### config.mk
export PLATFORM = ihp-sg13g2
export DESIGN_NAME = dsp_id_route_decoder
export DESIGN_NICKNAME = d
export VERILOG_FILES = /design/src/rtl/switch_route_pkg.sv /design/src/rtl/dsp_route_classify.sv /design/src/rtl/dsp_id_route_decoder.sv
export SDC_FILE = /design/constraint.sdc
export NUM_CORES = 1
export LEC_CHECK = 0
export BUFFER_PORTS_ARGS = -buffer_cell sg13g2_buf_2
export CAP_MARGIN = 40
export CORE_MARGIN = 20
export CORE_UTILIZATION = 50
export CTS_CLUSTER_DIAMETER = 150
export DETAILED_ROUTE_END_ITERATION = 12
export HOLD_SLACK_MARGIN = 0.06
export MAX_ROUTING_LAYER = Metal4
export PLACE_DENSITY = 0.78
export SYNTH_ARGS = -nofsm -noshare
export SYNTH_HDL_FRONTEND = slang
export SYNTH_SLANG_ARGS = --single-unit
### constraint.sdc
create_clock -name dsp_user_clk -period 1.7 [get_ports dsp_user_clk]
set_input_delay 0.085 -clock dsp_user_clk [delete_from_list [all_inputs] [get_ports dsp_user_clk]]
set_output_delay 0.085 -clock dsp_user_clk [all_outputs]
set_load 0.02 [all_outputs]
### src/rtl/switch_route_pkg.sv
// Shared definitions for the switch ID-routing path: route codes, TLP type
// constants and the bit positions of the header fields the router decodes.
package switch_route_pkg;

    // Route code carried on rt_dest.
    typedef enum logic [1:0] {
        FWD_DSP    = 2'd0,
        CFG0_DSP   = 2'd1,
        PASS_LOCAL = 2'd2,
        UR         = 2'd3
    } route_e;

    // TLP type field values (DW0[28:24]) of interest.
    localparam logic [4:0] CFG0   = 5'b00100;
    localparam logic [4:0] CFG1   = 5'b00101;
    localparam logic [4:0] CPL    = 5'b01010;
    localparam logic [4:0] CPLD   = 5'b01011;
    localparam logic [4:0] MSG_ID = 5'b10010;

    // Field positions within the 96-bit header (DW0 = [95:64], DW2 = [31:0]).
    localparam int TYPE_MSB    = 92;
    localparam int TYPE_LSB    = 88;
    localparam int TGT_BUS_MSB = 31;
    localparam int TGT_BUS_LSB = 24;
    localparam int DEV_MSB     = 23;
    localparam int DEV_LSB     = 19;

    // Unsigned inclusive window test; an inverted window (sec > sub) is empty.
    function automatic logic bus_in_range(input logic [7:0] bus,
                                          input logic [7:0] sec,
                                          input logic [7:0] sub);
        return (bus >= sec) && (bus <= sub);
    endfunction

endpackage

### src/rtl/dsp_route_classify.sv
// Combinational route decision for one downstream-bound TLP header against a
// captured secondary/subordinate bus window. Type1 config requests aimed at
// the secondary bus itself are rewritten to Type0.
module dsp_route_classify
    import switch_route_pkg::*;
#(
    parameter int HDR_W = 96
) (
    input  logic [HDR_W-1:0] i_hdr,
    input  logic [7:0]       i_sec_bus,
    input  logic [7:0]       i_sub_bus,
    output route_e           o_route,
    output logic [HDR_W-1:0] o_hdr
);

    logic [4:0] w_type;
    logic [7:0] w_tgt_bus;
    logic [4:0] w_dev;
    logic       w_in_range;
    logic       w_is_sec;

    assign w_type     = i_hdr[TYPE_MSB:TYPE_LSB];
    assign w_tgt_bus  = i_hdr[TGT_BUS_MSB:TGT_BUS_LSB];
    assign w_dev      = i_hdr[DEV_MSB:DEV_LSB];
    assign w_in_range = bus_in_range(w_tgt_bus, i_sec_bus, i_sub_bus);
    assign w_is_sec   = (w_tgt_bus == i_sec_bus);

    // Pick the route from the TLP type and the bus window; only the
    // Type1-to-Type0 conversion modifies the header.
    always_comb begin
        o_route = PASS_LOCAL;
        o_hdr   = i_hdr;
        case (w_type)
            CFG1: begin
                if (w_is_sec) begin
                    if (w_dev == 5'd0) begin
                        o_route                    = CFG0_DSP;
                        o_hdr[TYPE_MSB:TYPE_LSB]   = CFG0;
                    end else begin
                        o_route = UR;
                    end
                end else if (w_in_range) begin
                    o_route = FWD_DSP;
                end else begin
                    o_route = UR;
                end
            end
            CPL, CPLD, MSG_ID: begin
                o_route = w_in_range ? FWD_DSP : PASS_LOCAL;
            end
            default: begin
                o_route = PASS_LOCAL;
            end
        endcase
    end

endmodule

### src/rtl/dsp_id_route_decoder.sv
// ID-routing decoder for downstream-bound headers at the DSP side of the
// two-port switch. Two register stages: stage1 captures the header with a
// snapshot of sec/sub, stage2 holds the classified result and drives rt_*.
// Optional per-route statistics counters: define DSP_ROUTE_STATS_EN.
//
// Handshakes: a transfer happens on a cycle where valid & ready are both 1.
// A producer holds valid and data steady until that cycle; ready may depend
// combinationally on the consumer's ready (hdr_in_ready follows rt_ready).
module dsp_id_route_decoder
    import switch_route_pkg::*;
#(
    parameter int HDR_W  = 96,
    parameter int STAT_W = 16
) (
    input  logic                dsp_user_clk,
    input  logic                dsp_user_reset,
    input  logic                hdr_in_valid,
    output logic                hdr_in_ready,
    input  logic [HDR_W-1:0]    hdr_in_data,
    input  logic [7:0]          dsp_pri_bus,
    input  logic [7:0]          dsp_sec_bus,
    input  logic [7:0]          dsp_sub_bus,
    input  logic                all_bus_numbers_ready,
    output logic                rt_valid,
    input  logic                rt_ready,
    output logic [HDR_W-1:0]    rt_hdr,
    output logic [1:0]          rt_dest,
    output logic [4*STAT_W-1:0] stat_cnt
);

    logic             r_s1_valid;
    logic [HDR_W-1:0] r_s1_hdr;
    logic [7:0]       r_s1_sec;
    logic [7:0]       r_s1_sub;

    logic             r_s2_valid;
    logic [HDR_W-1:0] r_s2_hdr;
    route_e           r_s2_dest;

    logic             w_s2_pop;
    logic             w_s1_adv;
    logic             w_accept;
    route_e           w_cls_route;
    logic [HDR_W-1:0] w_cls_hdr;

    // The primary bus is carried for visibility only; routing never uses it.
    logic w_unused_pri;
    assign w_unused_pri = ^dsp_pri_bus;

    assign w_s2_pop     = r_s2_valid & rt_ready;
    assign w_s1_adv     = r_s1_valid & (~r_s2_valid | w_s2_pop);
    assign hdr_in_ready = all_bus_numbers_ready & ~dsp_user_reset
                        & (~r_s1_valid | w_s1_adv);
    assign w_accept     = hdr_in_valid & hdr_in_ready;

    // Stage1: capture header and the bus window seen in the accept cycle.
    always_ff @(posedge dsp_user_clk) begin
        if (dsp_user_reset) begin
            r_s1_valid <= 1'b0;
            r_s1_hdr   <= '0;
            r_s1_sec   <= '0;
            r_s1_sub   <= '0;
        end else if (w_accept) begin
            r_s1_valid <= 1'b1;
            r_s1_hdr   <= hdr_in_data;
            r_s1_sec   <= dsp_sec_bus;
            r_s1_sub   <= dsp_sub_bus;
        end else if (w_s1_adv) begin
            r_s1_valid <= 1'b0;
        end
    end

    dsp_route_classify #(
        .HDR_W (HDR_W)
    ) u_classify (
        .i_hdr     (r_s1_hdr),
        .i_sec_bus (r_s1_sec),
        .i_sub_bus (r_s1_sub),
        .o_route   (w_cls_route),
        .o_hdr     (w_cls_hdr)
    );

    // Stage2: hold the decision until downstream takes it.
    always_ff @(posedge dsp_user_clk) begin
        if (dsp_user_reset) begin
            r_s2_valid <= 1'b0;
            r_s2_hdr   <= '0;
            r_s2_dest  <= FWD_DSP;
        end else if (w_s1_adv) begin
            r_s2_valid <= 1'b1;
            r_s2_hdr   <= w_cls_hdr;
            r_s2_dest  <= w_cls_route;
        end else if (w_s2_pop) begin
            r_s2_valid <= 1'b0;
        end
    end

    assign rt_valid = r_s2_valid;
    assign rt_hdr   = r_s2_hdr;
    assign rt_dest  = r_s2_dest;

`ifdef DSP_ROUTE_STATS_EN
    localparam logic [STAT_W-1:0] STAT_ONE = STAT_W'(1);

    logic [STAT_W-1:0] r_stat [4];

    // Saturating per-route handshake counters, cleared only by reset.
    always_ff @(posedge dsp_user_clk) begin
        if (dsp_user_reset) begin
            for (int i = 0; i < 4; i++) begin
                r_stat[i] <= '0;
            end
        end else if (w_s2_pop && (r_stat[r_s2_dest] != '1)) begin
            r_stat[r_s2_dest] <= r_stat[r_s2_dest] + STAT_ONE;
        end
    end

    assign stat_cnt = {r_stat[3], r_stat[2], r_stat[1], r_stat[0]};
`else
    assign stat_cnt = '0;
`endif

endmodule
==> Word level (Yosys, flattened, before mapping) <==
Cells that the tools add are included.
{ "word_totals": {"register_bits": 212, "out_inout_bits": 164, "word_cells": 41, "input_bits": 125} }
{ "classes": {"order_cmp": 2, "eq_ne": 5, "muxes": 12, "bitwise_logic": 10, "reduce_logical": 5} }
{ "op_table": {"columns": ["op", "count"], "rows": [
  ["$mux 5", 3],
  ["$eq 5x4->1 const B", 2],
  ["$eq 8x8->1", 1],
  ["$ge 8x8->1", 1],
  ["$le 8x8->1", 1],
  ["$mux 2", 4],
  ["$and 1x1->1", 5],
  ["$eq 5x3->1 const B", 1],
  ["$eq 5x5->1 const B", 1],
  ["$logic_not 5->1", 1],
  ["$mux 1", 4],
  ["$pmux 2 s2", 1],
  ["$reduce_bool 2->1", 2],
  ["$not 1->1", 3],
  ["$reduce_or 3->1", 1],
  ["$or 1x1->1", 2],
  ["$logic_and 1x1->1", 1]
]} }

==> Logic depth before layout (Yosys ltp) <==
Gate-level depths: netlist (run 1).
{ "logic_depth": {"depth_word": 7, "depth_mapped": 9} }

==> Hierarchy <==
A second synthesis (run 1) with hierarchy kept.
{ "hier_totals": {"hier_cells": 1060, "hier_area_um2": 19127.3} }
{ "modules_own_cells": {"columns": ["mod", "instances", "area_per_inst_um2", "cells_each"], "rows": [
  ["dsp_id_route_decoder", 1, 17634.2, 885],
  ["dsp_route_classify", 1, 1493.1, 175]
]} }

==> Least setup slack after synthesis (run 1) <==
Ideal clock, no wire load.
{ "synth_timing": {"path_type": "reg2reg", "from": "register r_s2_valid (netlist: rt_valid)", "to": "register r_s1_hdr[28]", "required_ns": 1.581, "arrival_time_ns": 1.022, "period_less_slack_ns": 1.141, "setup_slack_ns": 0.559, "path_buffers": 3, "setup_ns": 0.119, "path_stages_with_launch": 8, "cell_sequence": "dfrbpq_1 -> nor2b_1 -> a21oi_1 -> and2_1 -> buf_8 -> buf_8 -> buf_8 -> a21o_1"} }
{ "synth_via": {"elab_chain_len": 6, "word_cells_on_any_way": 7, "cone_classes": "7 x bitwise"} }
{ "synth_lines": {"columns": ["item", "line", "rtl"], "rows": [
  ["start, declared", "dsp_id_route_decoder.sv:36", "logic r_s2_valid;"],
  ["start signal, assigned", "dsp_id_route_decoder.sv:86", "r_s2_valid <= 1'b0;"],
  ["start signal, assigned", "dsp_id_route_decoder.sv:90", "r_s2_valid <= 1'b1;"],
  ["start signal, assigned", "dsp_id_route_decoder.sv:94", "r_s2_valid <= 1'b0;"],
  ["$and 1x1->1 or $not 1->1 (tied branches)", "dsp_id_route_decoder.sv:50, dsp_id_route_decoder.sv:51", null],
  ["$or 1x1->1 *", "dsp_id_route_decoder.sv:51", "assign w_s1_adv = r_s1_valid & (~r_s2_valid | w_s2_pop);"],
  ["$and 1x1->1 *", "dsp_id_route_decoder.sv:51", null],
  ["$or 1x1->1 *", "dsp_id_route_decoder.sv:53", "& (~r_s1_valid | w_s1_adv);"],
  ["$and 1x1->1 *", "dsp_id_route_decoder.sv:53", null],
  ["named net hdr_in_ready", "dsp_id_route_decoder.sv:18", "output logic hdr_in_ready,"],
  ["$and 1x1->1 *", "dsp_id_route_decoder.sv:54", "assign w_accept = hdr_in_valid & hdr_in_ready;"],
  ["end signal, assigned", "dsp_id_route_decoder.sv:65", "r_s1_hdr <= hdr_in_data;"],
  ["end, declared", "dsp_id_route_decoder.sv:32", "logic [HDR_W-1:0] r_s1_hdr;"]
]} }
The timed path passes the listed nets; every way through them passes the cells marked *.
A chain may end at the register's enable or synchronous reset.

==> Worst setup path in the final report (run 1) <==
{ "layout_timing": {"from": "input rt_ready", "to": "register r_s1_hdr[81]"} }
{ "layout_via": {"elab_chain_len": 6} }
{ "layout_lines": {"columns": ["item", "line", "rtl"], "rows": [
  ["start, declared", "dsp_id_route_decoder.sv:25", "input logic rt_ready,"],
  ["$and 1x1->1", "dsp_id_route_decoder.sv:50", "assign w_s2_pop = r_s2_valid & rt_ready;"],
  ["$or 1x1->1", "dsp_id_route_decoder.sv:51", null],
  ["$and 1x1->1", "dsp_id_route_decoder.sv:51", null],
  ["$or 1x1->1", "dsp_id_route_decoder.sv:53", null],
  ["$and 1x1->1", "dsp_id_route_decoder.sv:53", null],
  ["$and 1x1->1", "dsp_id_route_decoder.sv:54", null]
]} }
Every way passes these cells.

==> results of run 1 <==
==> power by group through the flow <==
stage	Clock [uW]	Sequential (uW)	Combinational [uW]
floorplan	0	7080	470
global placement	0	7080	628
detailed placement	0	7090	642
CTS	4070	7030	809
global route	4240	7050	921
finish	4030	7040	842
==> area by class of cell <==
| type | count | share of cell area, % |
|---|---|---|
| multi-input combinational | 713 | 24.6 |
| inverter | 5 | 0.110 |
| tie | 276 | 8.11 |
| clock buffer | 33 | 5.62 |
| sequential | 212 | 42.1 |
| clock inverter | 1 | 0.0441 |
| timing repair buffer | 457 | 19.5 |
==> flip-flops by register name (all words and copies together) (netlist names) <==
| signal | flops |
|---|---|
| r_s1_hdr | 96 |
| r_s1_sec | 8 |
| r_s1_sub | 8 |
| r_s1_valid | 1 |
| rt_dest | 2 |
| rt_hdr | 96 |
| rt_valid | 1 |
==> synthesized netlist by cell type (all sizes together) <==
master  instances  share of area [%]
xnor2          10               0.81
a21o            4               0.28
nor3            5               0.29
nand2         308                 12
a21oi         100                5.1
nand3           1              0.051
a221oi          5               0.41
nor2b          12               0.61
nor4            5               0.36
and4            2               0.16
dfrbpq        212                 58
a22oi           2               0.12
nor2            5               0.20
tiehi           1              0.041
nand4           4               0.24
nand2b        125                6.4
nand3b          2               0.14
o21ai         118                6.0
mux2            1               0.10
or2             1              0.051
buf           141                7.9
tielo           1              0.041
inv             5               0.15
and2            3               0.15
==> layer usage <==
metal   track usage, %  up-vias  routed length, um
Metal1               -     4565                  -
Metal2            27.2     3848              23300
Metal3            14.5      204              16600
Metal4           0.303        0               1580
Metal5               -        -                  0
==> per-stage QoR <==
step / worst slack (ns) / std cells / power (uW)
after floorplan: 0.559 / 1347 / 7550
after global placement: 0.382 / 1549 / 7710
after detailed placement: 0.218 / 1550 / 7730
after CTS: 0.257 / 1697 / 11900
after global routing: 0.138 / 1697 / 12200
final: 0.191 / 1697 / 11900
==> worst min-delay path by stage <==
| stage | start | endpoint | cells past startpoint |
|---|---|---|---|
| 2_1_floorplan | hdr_in_data[0] | r_s1_hdr[0] | 2 |
| 3_3_place_gp | hdr_in_data[65] | r_s1_hdr[65] | 3 |
| 3_5_place_dp | hdr_in_data[22] | r_s1_hdr[22] | 3 |
| 4_1_cts | hdr_in_valid | r_s1_sec[6] | 4 |
| 5_1_grt | hdr_in_valid | r_s1_sec[6] | 4 |
| 6_report | hdr_in_valid | r_s1_sec[6] | 4 |
==> critical path: stages <==
cell           delay, ns
dlygate4sd3_1       0.37
buf_2               0.09
nor2b_1             0.04
a21oi_1             0.11
and2_1              0.25
buf_8               0.15
buf_8               0.08
buf_1               0.18
buf_1               0.17
nand2_1             0.09
o21ai_1             0.06
==> kinds of logic after synthesis <==
kind of cell    share of synthesized area (%)
compound gates                           11.9
mux                                     0.101
flops                                    58.0
xor+xnor                                0.811
buf+inv                                  8.01
simple gates                             21.1
other cells                            0.0811
==> summary.md, run 1 <==
| Metric | Value |
|---|---|
| Fmax | `around 660 MHz` |
| Total number of vias | `~8,600` |
| Ports | `a little under 300` |
| N_diodes | `0` |
| Setup violators final | `0` |
| Switch share | `roughly 16%` |
| Fin. Hold Viols | `0` |
| Max-slew violations | `0` |
| Initial Util | `about 50%` |
| CP Capture Point | `r_s1_hdr[81]` |
| Clock root buffer | `buf_8` |
| Drt pass-1 iters | `5` |
| Critical Path RT | `1.86 ns` |
| Max VDD drop | `7.28 mV` |
| GPL Wtd Cong | `slightly below 0.7` |
| Syn Inst Count | `1,073` |
| Vias in the first global route | `~8,800` |
| DP Wirelength | `between 30,000 and 40,000 um` |
| R2r worst-path depth | `9` |
| Setup TNS | `0 ns` |
| Share of cells above drive strength 1 | `15.4%` |
| Crit start category | `input port` |
| Syn Area/Cell | `16.7 um^2` |
| Worst slew pin tran | `0.375 ns` |
| Syn Std Cell Area | `between 15,000 and 20,000 um^2` |
| Pint | `9960 uW` |
| Num Clock Sinks | `approximately 210` |
| Cts bufs inserted | `32` |
| Synthesis Warnings | `1` |
| Status | `complete, no violations` |
| Initial antenna violation count | `0` |
| Commonest non-fill, non-tap cell in the layout | `nand2_1` |
| Placed standard-cell area | `~21,000 um^2` |
| P_leak | `between 0.8 and 0.9 uW` |
| I/O Buffers | `~220` |
| Worst slew margin | `between 80% and 90%` |
| Total grt overflow | `0` |
| CP Max Fanout | `8` |
| Pins over their fanout limit | `0` |
| CORE AREA | `34,900 um^2` |
| Fin area | `24,700 um^2` |
| MaxCap Viol Count | `0` |
| Switching pwr | `1940 uW` |
| Initial DRC count | `roughly 480` |
| Crit Path Class | `in -> reg` |
| Post-CTS Setup Bufs | `0` |
| CTS resizes | `0` |
| Worst hold margin | `0.172 ns` |
| FF-to-FF End | `r_s1_hdr[81]` |
| Synthesis-to-finish area growth | `37.9%` |
| CTS Hold Buffers Added | `roughly 110` |
| Layout fillers | `about 1,500` |
| Most frequent cells in the layout | `308 x nand2_1, 220 x buf_2, 212 x dfrbpq_1, 212 x tiehi, 124 x nand2b_1` |
| Final Net Count | `~1,800` |
| Hold crit path type | `in -> reg` |
| Clock power frac | `around a third` |
| Synth unique cells | `31` |
| N_taps | `0` |
| Register area | `between 10,000 and 15,000 um^2` |
| CTS tree | `built` |
| Core Rows | `about 50` |
| GRT Total Usage | `around 14%` |
| Bufs on Longest Clock Path | `3` |
| Largest net degree at the start of global routing | `9` |
| Critical Path End Type | `flip-flop` |
| DR WL/cell | `between 20 and 25 um` |
| Global-route wire length before repair | `approximately 62,000 um` |
| Later-pin clock latency in the skew report | `approximately 0.3 ns` |
| CP Data Arrival Time | `roughly 1.7 ns` |
| H-Tree Depth | `2` |
| Worst reg2reg path startpoint | `rt_valid` |
| Pwr/cell area | `482 nW/um^2` |
| Fin crit share | `between 80% and 90%` |
| Antenna-violating nets left | `0` |
| Yosys reg bits | `212` |
| Share of the core filled with cells | `a little over two thirds` |
| Die height | `around 230 um` |
| Share of power burned in registers | `59.1%` |
| Die Area | `between 50,000 and 60,000 um^2` |
| Drt drc | `0` |
| FF-to-FF setup slack | `about 0.21 ns` |
| Logic gate share of total power | `between 7 and 8%` |
| Crit path from | `rt_ready` |
| Seq/Total Area, Yosys | `between 50% and 60%` |
| Worst Skew | `between 0.006 and 0.007 ns` |
| Via/cell ratio | `just over 5` |
| Final WL | `between 40,000 and 50,000 um` |
| Min Clock Period, post-route | `about 1.5 ns` |
| Worst-path clk slew | `about 0.030 ns` |
| RSZ-0062 raised after global routing | `false` |
| Die width | `about 230 um` |
| Multi-input gate area | `6070 um^2` |
(Power assumes the default switching activity.)
==> run 2, diff against run 1 <==
--- a/config.mk
+++ b/config.mk
@@ -7,6 +7,7 @@
 export LEC_CHECK = 0
 export BUFFER_PORTS_ARGS = -buffer_cell sg13g2_buf_2
 export CAP_MARGIN = 40
+export CORE_ASPECT_RATIO = 2
 export CORE_MARGIN = 20
 export CORE_UTILIZATION = 50
 export CTS_CLUSTER_DIAMETER = 150
@@ -14,6 +15,7 @@
 export HOLD_SLACK_MARGIN = 0.06
 export MAX_ROUTING_LAYER = Metal4
 export PLACE_DENSITY = 0.78
+export SETUP_SLACK_MARGIN = 0.5
 export SYNTH_ARGS = -nofsm -noshare
 export SYNTH_HDL_FRONTEND = slang
 export SYNTH_SLANG_ARGS = --single-unit
==> summary.md, run 2 (synthesis gave the netlist of run 1 again) <==
| Metric | Value |
|---|---|
| GPL Wtd Cong | `0.725 (was 0.695)` |
| Via/cell ratio | `5.02 (was 5.08)` |
| Die width | `174 um (was 229 um)` |
| N_diodes | `0 (unchanged)` |
| Clock root buffer | `buf_8 (unchanged)` |
| Antenna-violating nets left | `0 (unchanged)` |
| Worst reg2reg path startpoint | `r_s1_sec[2] (was rt_valid)` |
| Worst slew pin tran | `0.198 ns (was 0.375 ns)` |
| FF-to-FF End | `rt_dest[1] (was r_s1_hdr[81])` |
| Worst-path clk slew | `0.03 ns (about the same)` |
| DP Wirelength | `28,600 um (was 30,700 um)` |
| Fmax | `864 MHz (was 663 MHz)` |
| Pwr/cell area | `477 nW/um^2 (was 482 nW/um^2)` |
| Initial antenna violation count | `0 (unchanged)` |
| CP Data Arrival Time | `1.31 ns (was 1.67 ns)` |
| Drt drc | `0 (unchanged)` |
| H-Tree Depth | `2 (unchanged)` |
| Hold Path End | `rt_hdr[31] (was r_s1_sec[6])` |
| Hold crit path type | `in -> reg (unchanged)` |
| Share of cells above drive strength 1 | `19.2% (was 15.4%)` |
| GRT Total Usage | `13.8% (was 14.1%)` |
| Drt pass-1 iters | `4 (was 5)` |
| Bufs on Longest Clock Path | `3 (unchanged)` |
| Status | `complete, no violations (unchanged)` |
| Worst Skew | `0.0112 ns (was 0.00644 ns)` |
| Fin. Hold Viols | `0 (unchanged)` |
| Pins over their fanout limit | `0 (unchanged)` |
| Max-slew violations | `0 (unchanged)` |
| Ports | `289 (unchanged)` |
| Global-route wire length before repair | `60,800 um (was 61,900 um)` |
| FF-to-FF setup slack | `0.54 ns (was 0.21 ns)` |
| Initial DRC count | `406 (was 476)` |
| CP Max Fanout | `4 (was 8)` |
| Final Net Count | `1,825 (was 1,822)` |
| Total number of vias | `8,534 (was 8,617)` |
| Final WL | `39,900 um (was 41,600 um)` |
| Setup TNS | `0 ns (unchanged)` |
| Total grt overflow | `0 (unchanged)` |
| Max VDD drop | `12.7 mV (was 7.28 mV)` |
| CTS tree | `built (unchanged)` |
| Fin crit share | `68.1% (was 88.7%)` |
| DR WL/cell | `23.5 um (was 24.5 um)` |
| Worst slew margin | `92.1% (was 85.1%)` |
| Crit start category | `flip-flop (was input port)` |
| Die height | `308 um (was 229 um)` |
| Later-pin clock latency in the skew report | `0.30 ns (about the same)` |
| Critical Path RT | `1.85 ns (was 1.86 ns)` |
| P_leak | `0.838 uW (was 0.823 uW)` |
| Design Power | `11,900 uW (about the same)` |
| CORE AREA | `35,300 um^2 (was 34,900 um^2)` |
| Hold path startpoint | `dsp_user_reset (was hdr_in_valid)` |
| Core Rows | `70 (was 49)` |
| Initial Util | `50.7% (was 51.2%)` |
| Hold Crit Depth | `3 (was 4)` |
| Die Area | `53,500 um^2 (was 52,500 um^2)` |
| Critical Path End Type | `flip-flop (unchanged)` |
| Vias in the first global route | `8,698 (was 8,790)` |
| Most frequent cells in the layout | `305 x nand2_1, 251 x buf_2, 212 x tiehi (was 308 x nand2_1, 220 x buf_2, 212 x dfrbpq_1, 212 x tiehi, 124 x nand2b_1)` |
| N_taps | `0 (unchanged)` |
| Commonest non-fill, non-tap cell in the layout | `nand2_1 (unchanged)` |
| Cts bufs inserted | `32 (unchanged)` |
| I/O Buffers | `216 (unchanged)` |
| Crit Path Class | `reg -> reg (was in -> reg)` |
| MaxCap Viol Count | `0 (unchanged)` |
| Setup violators final | `0 (unchanged)` |
| Largest net degree at the start of global routing | `9 (unchanged)` |
| Num Clock Sinks | `212 (unchanged)` |
| R2r worst-path depth | `6 (was 9)` |
| Min Clock Period, post-route | `1.16 ns (was 1.51 ns)` |
| RSZ-0062 raised after global routing | `true (was false)` |
| Synthesis-to-finish area growth | `39.6% (was 37.9%)` |
[run 2: area by class of cell]
| class | instances | area, um^2 |
|---|---|---|
| sequential | 212 | 10400 |
| fill | 1536 | 10300 |
| multi-input combinational | 713 | 6120 |
| timing repair buffer | 460 | 5030 |
| tie | 276 | 2000 |
| clock buffer | 33 | 1390 |
| inverter | 5 | 27.2 |
| clock inverter | 1 | 10.9 |
[run 2: worst max-delay path, cell delays in order, from the launching register on]
cell,delay [ns]
dfrbpq_1,0.20
nor2b_1,0.18
a21o_1,0.12
o21ai_1,0.07
a221oi_1,0.18
a21oi_2,0.12
a221oi_1,0.15
[run 2: worst max path at each step]
stage                     depth (start not counted)  slack, ns            to            from
after floorplan                                   7       0.56  r_s1_hdr[28]        rt_valid
after CTS                                         6       0.50     rt_hdr[8]        rt_valid
after global placement                            6       0.39     rt_hdr[3]        rt_valid
final                                             6       0.54    rt_dest[1]     r_s1_sec[2]
after detailed placement                         10       0.29  r_s1_hdr[27]  dsp_user_reset
after global routing                              6       0.45    rt_hdr[88]    r_s1_hdr[30]
[run 2: timing repair]
| action | 4_1_cts | 5_1_grt |
|---|---|---|
| endpoints found under the setup margin | 178 | 157 |
| setup buffers | 3 | 7 |
| hold buffers | 113 | 0 |
| cloned | 0 | 0 |
| resized for setup | 14 | 57 |
| hold endpoints to repair | 113 | 0 |
| pin swaps | 1 | 11 |
[run 2: routing by layer]
layer / wire (um) / GRT usage [%]
Metal2: 22600 / 27.3
Metal4: 1000 / 0
Metal3: 16300 / 14.0
Metal5: 0 / -
[run 2: report_power, final]
group          total (uW)  internal (uW)  switching, uW
registers            7040           6970           70.9
logic                 866            424            441
clock network        4010           2600           1410
total               11900           9990           1920
[run 2: stage by stage]
step / setup WS (ns) / std cells / area, um^2 / hold slack (ns) / util (%)
after floorplan: 0.559 / 1347 / 19900 / 0.181 / -
after global placement: 0.392 / 1541 / 21400 / 0.245 / 60.6
after detailed placement: 0.292 / 1543 / 21400 / 0.248 / 60.7
after CTS: 0.501 / 1693 / 24700 / 0.0971 / 70.0
after global routing: 0.450 / 1700 / 25000 / 0.111 / 70.8
final: 0.543 / 1700 / 25000 / 0.107 / 70.8
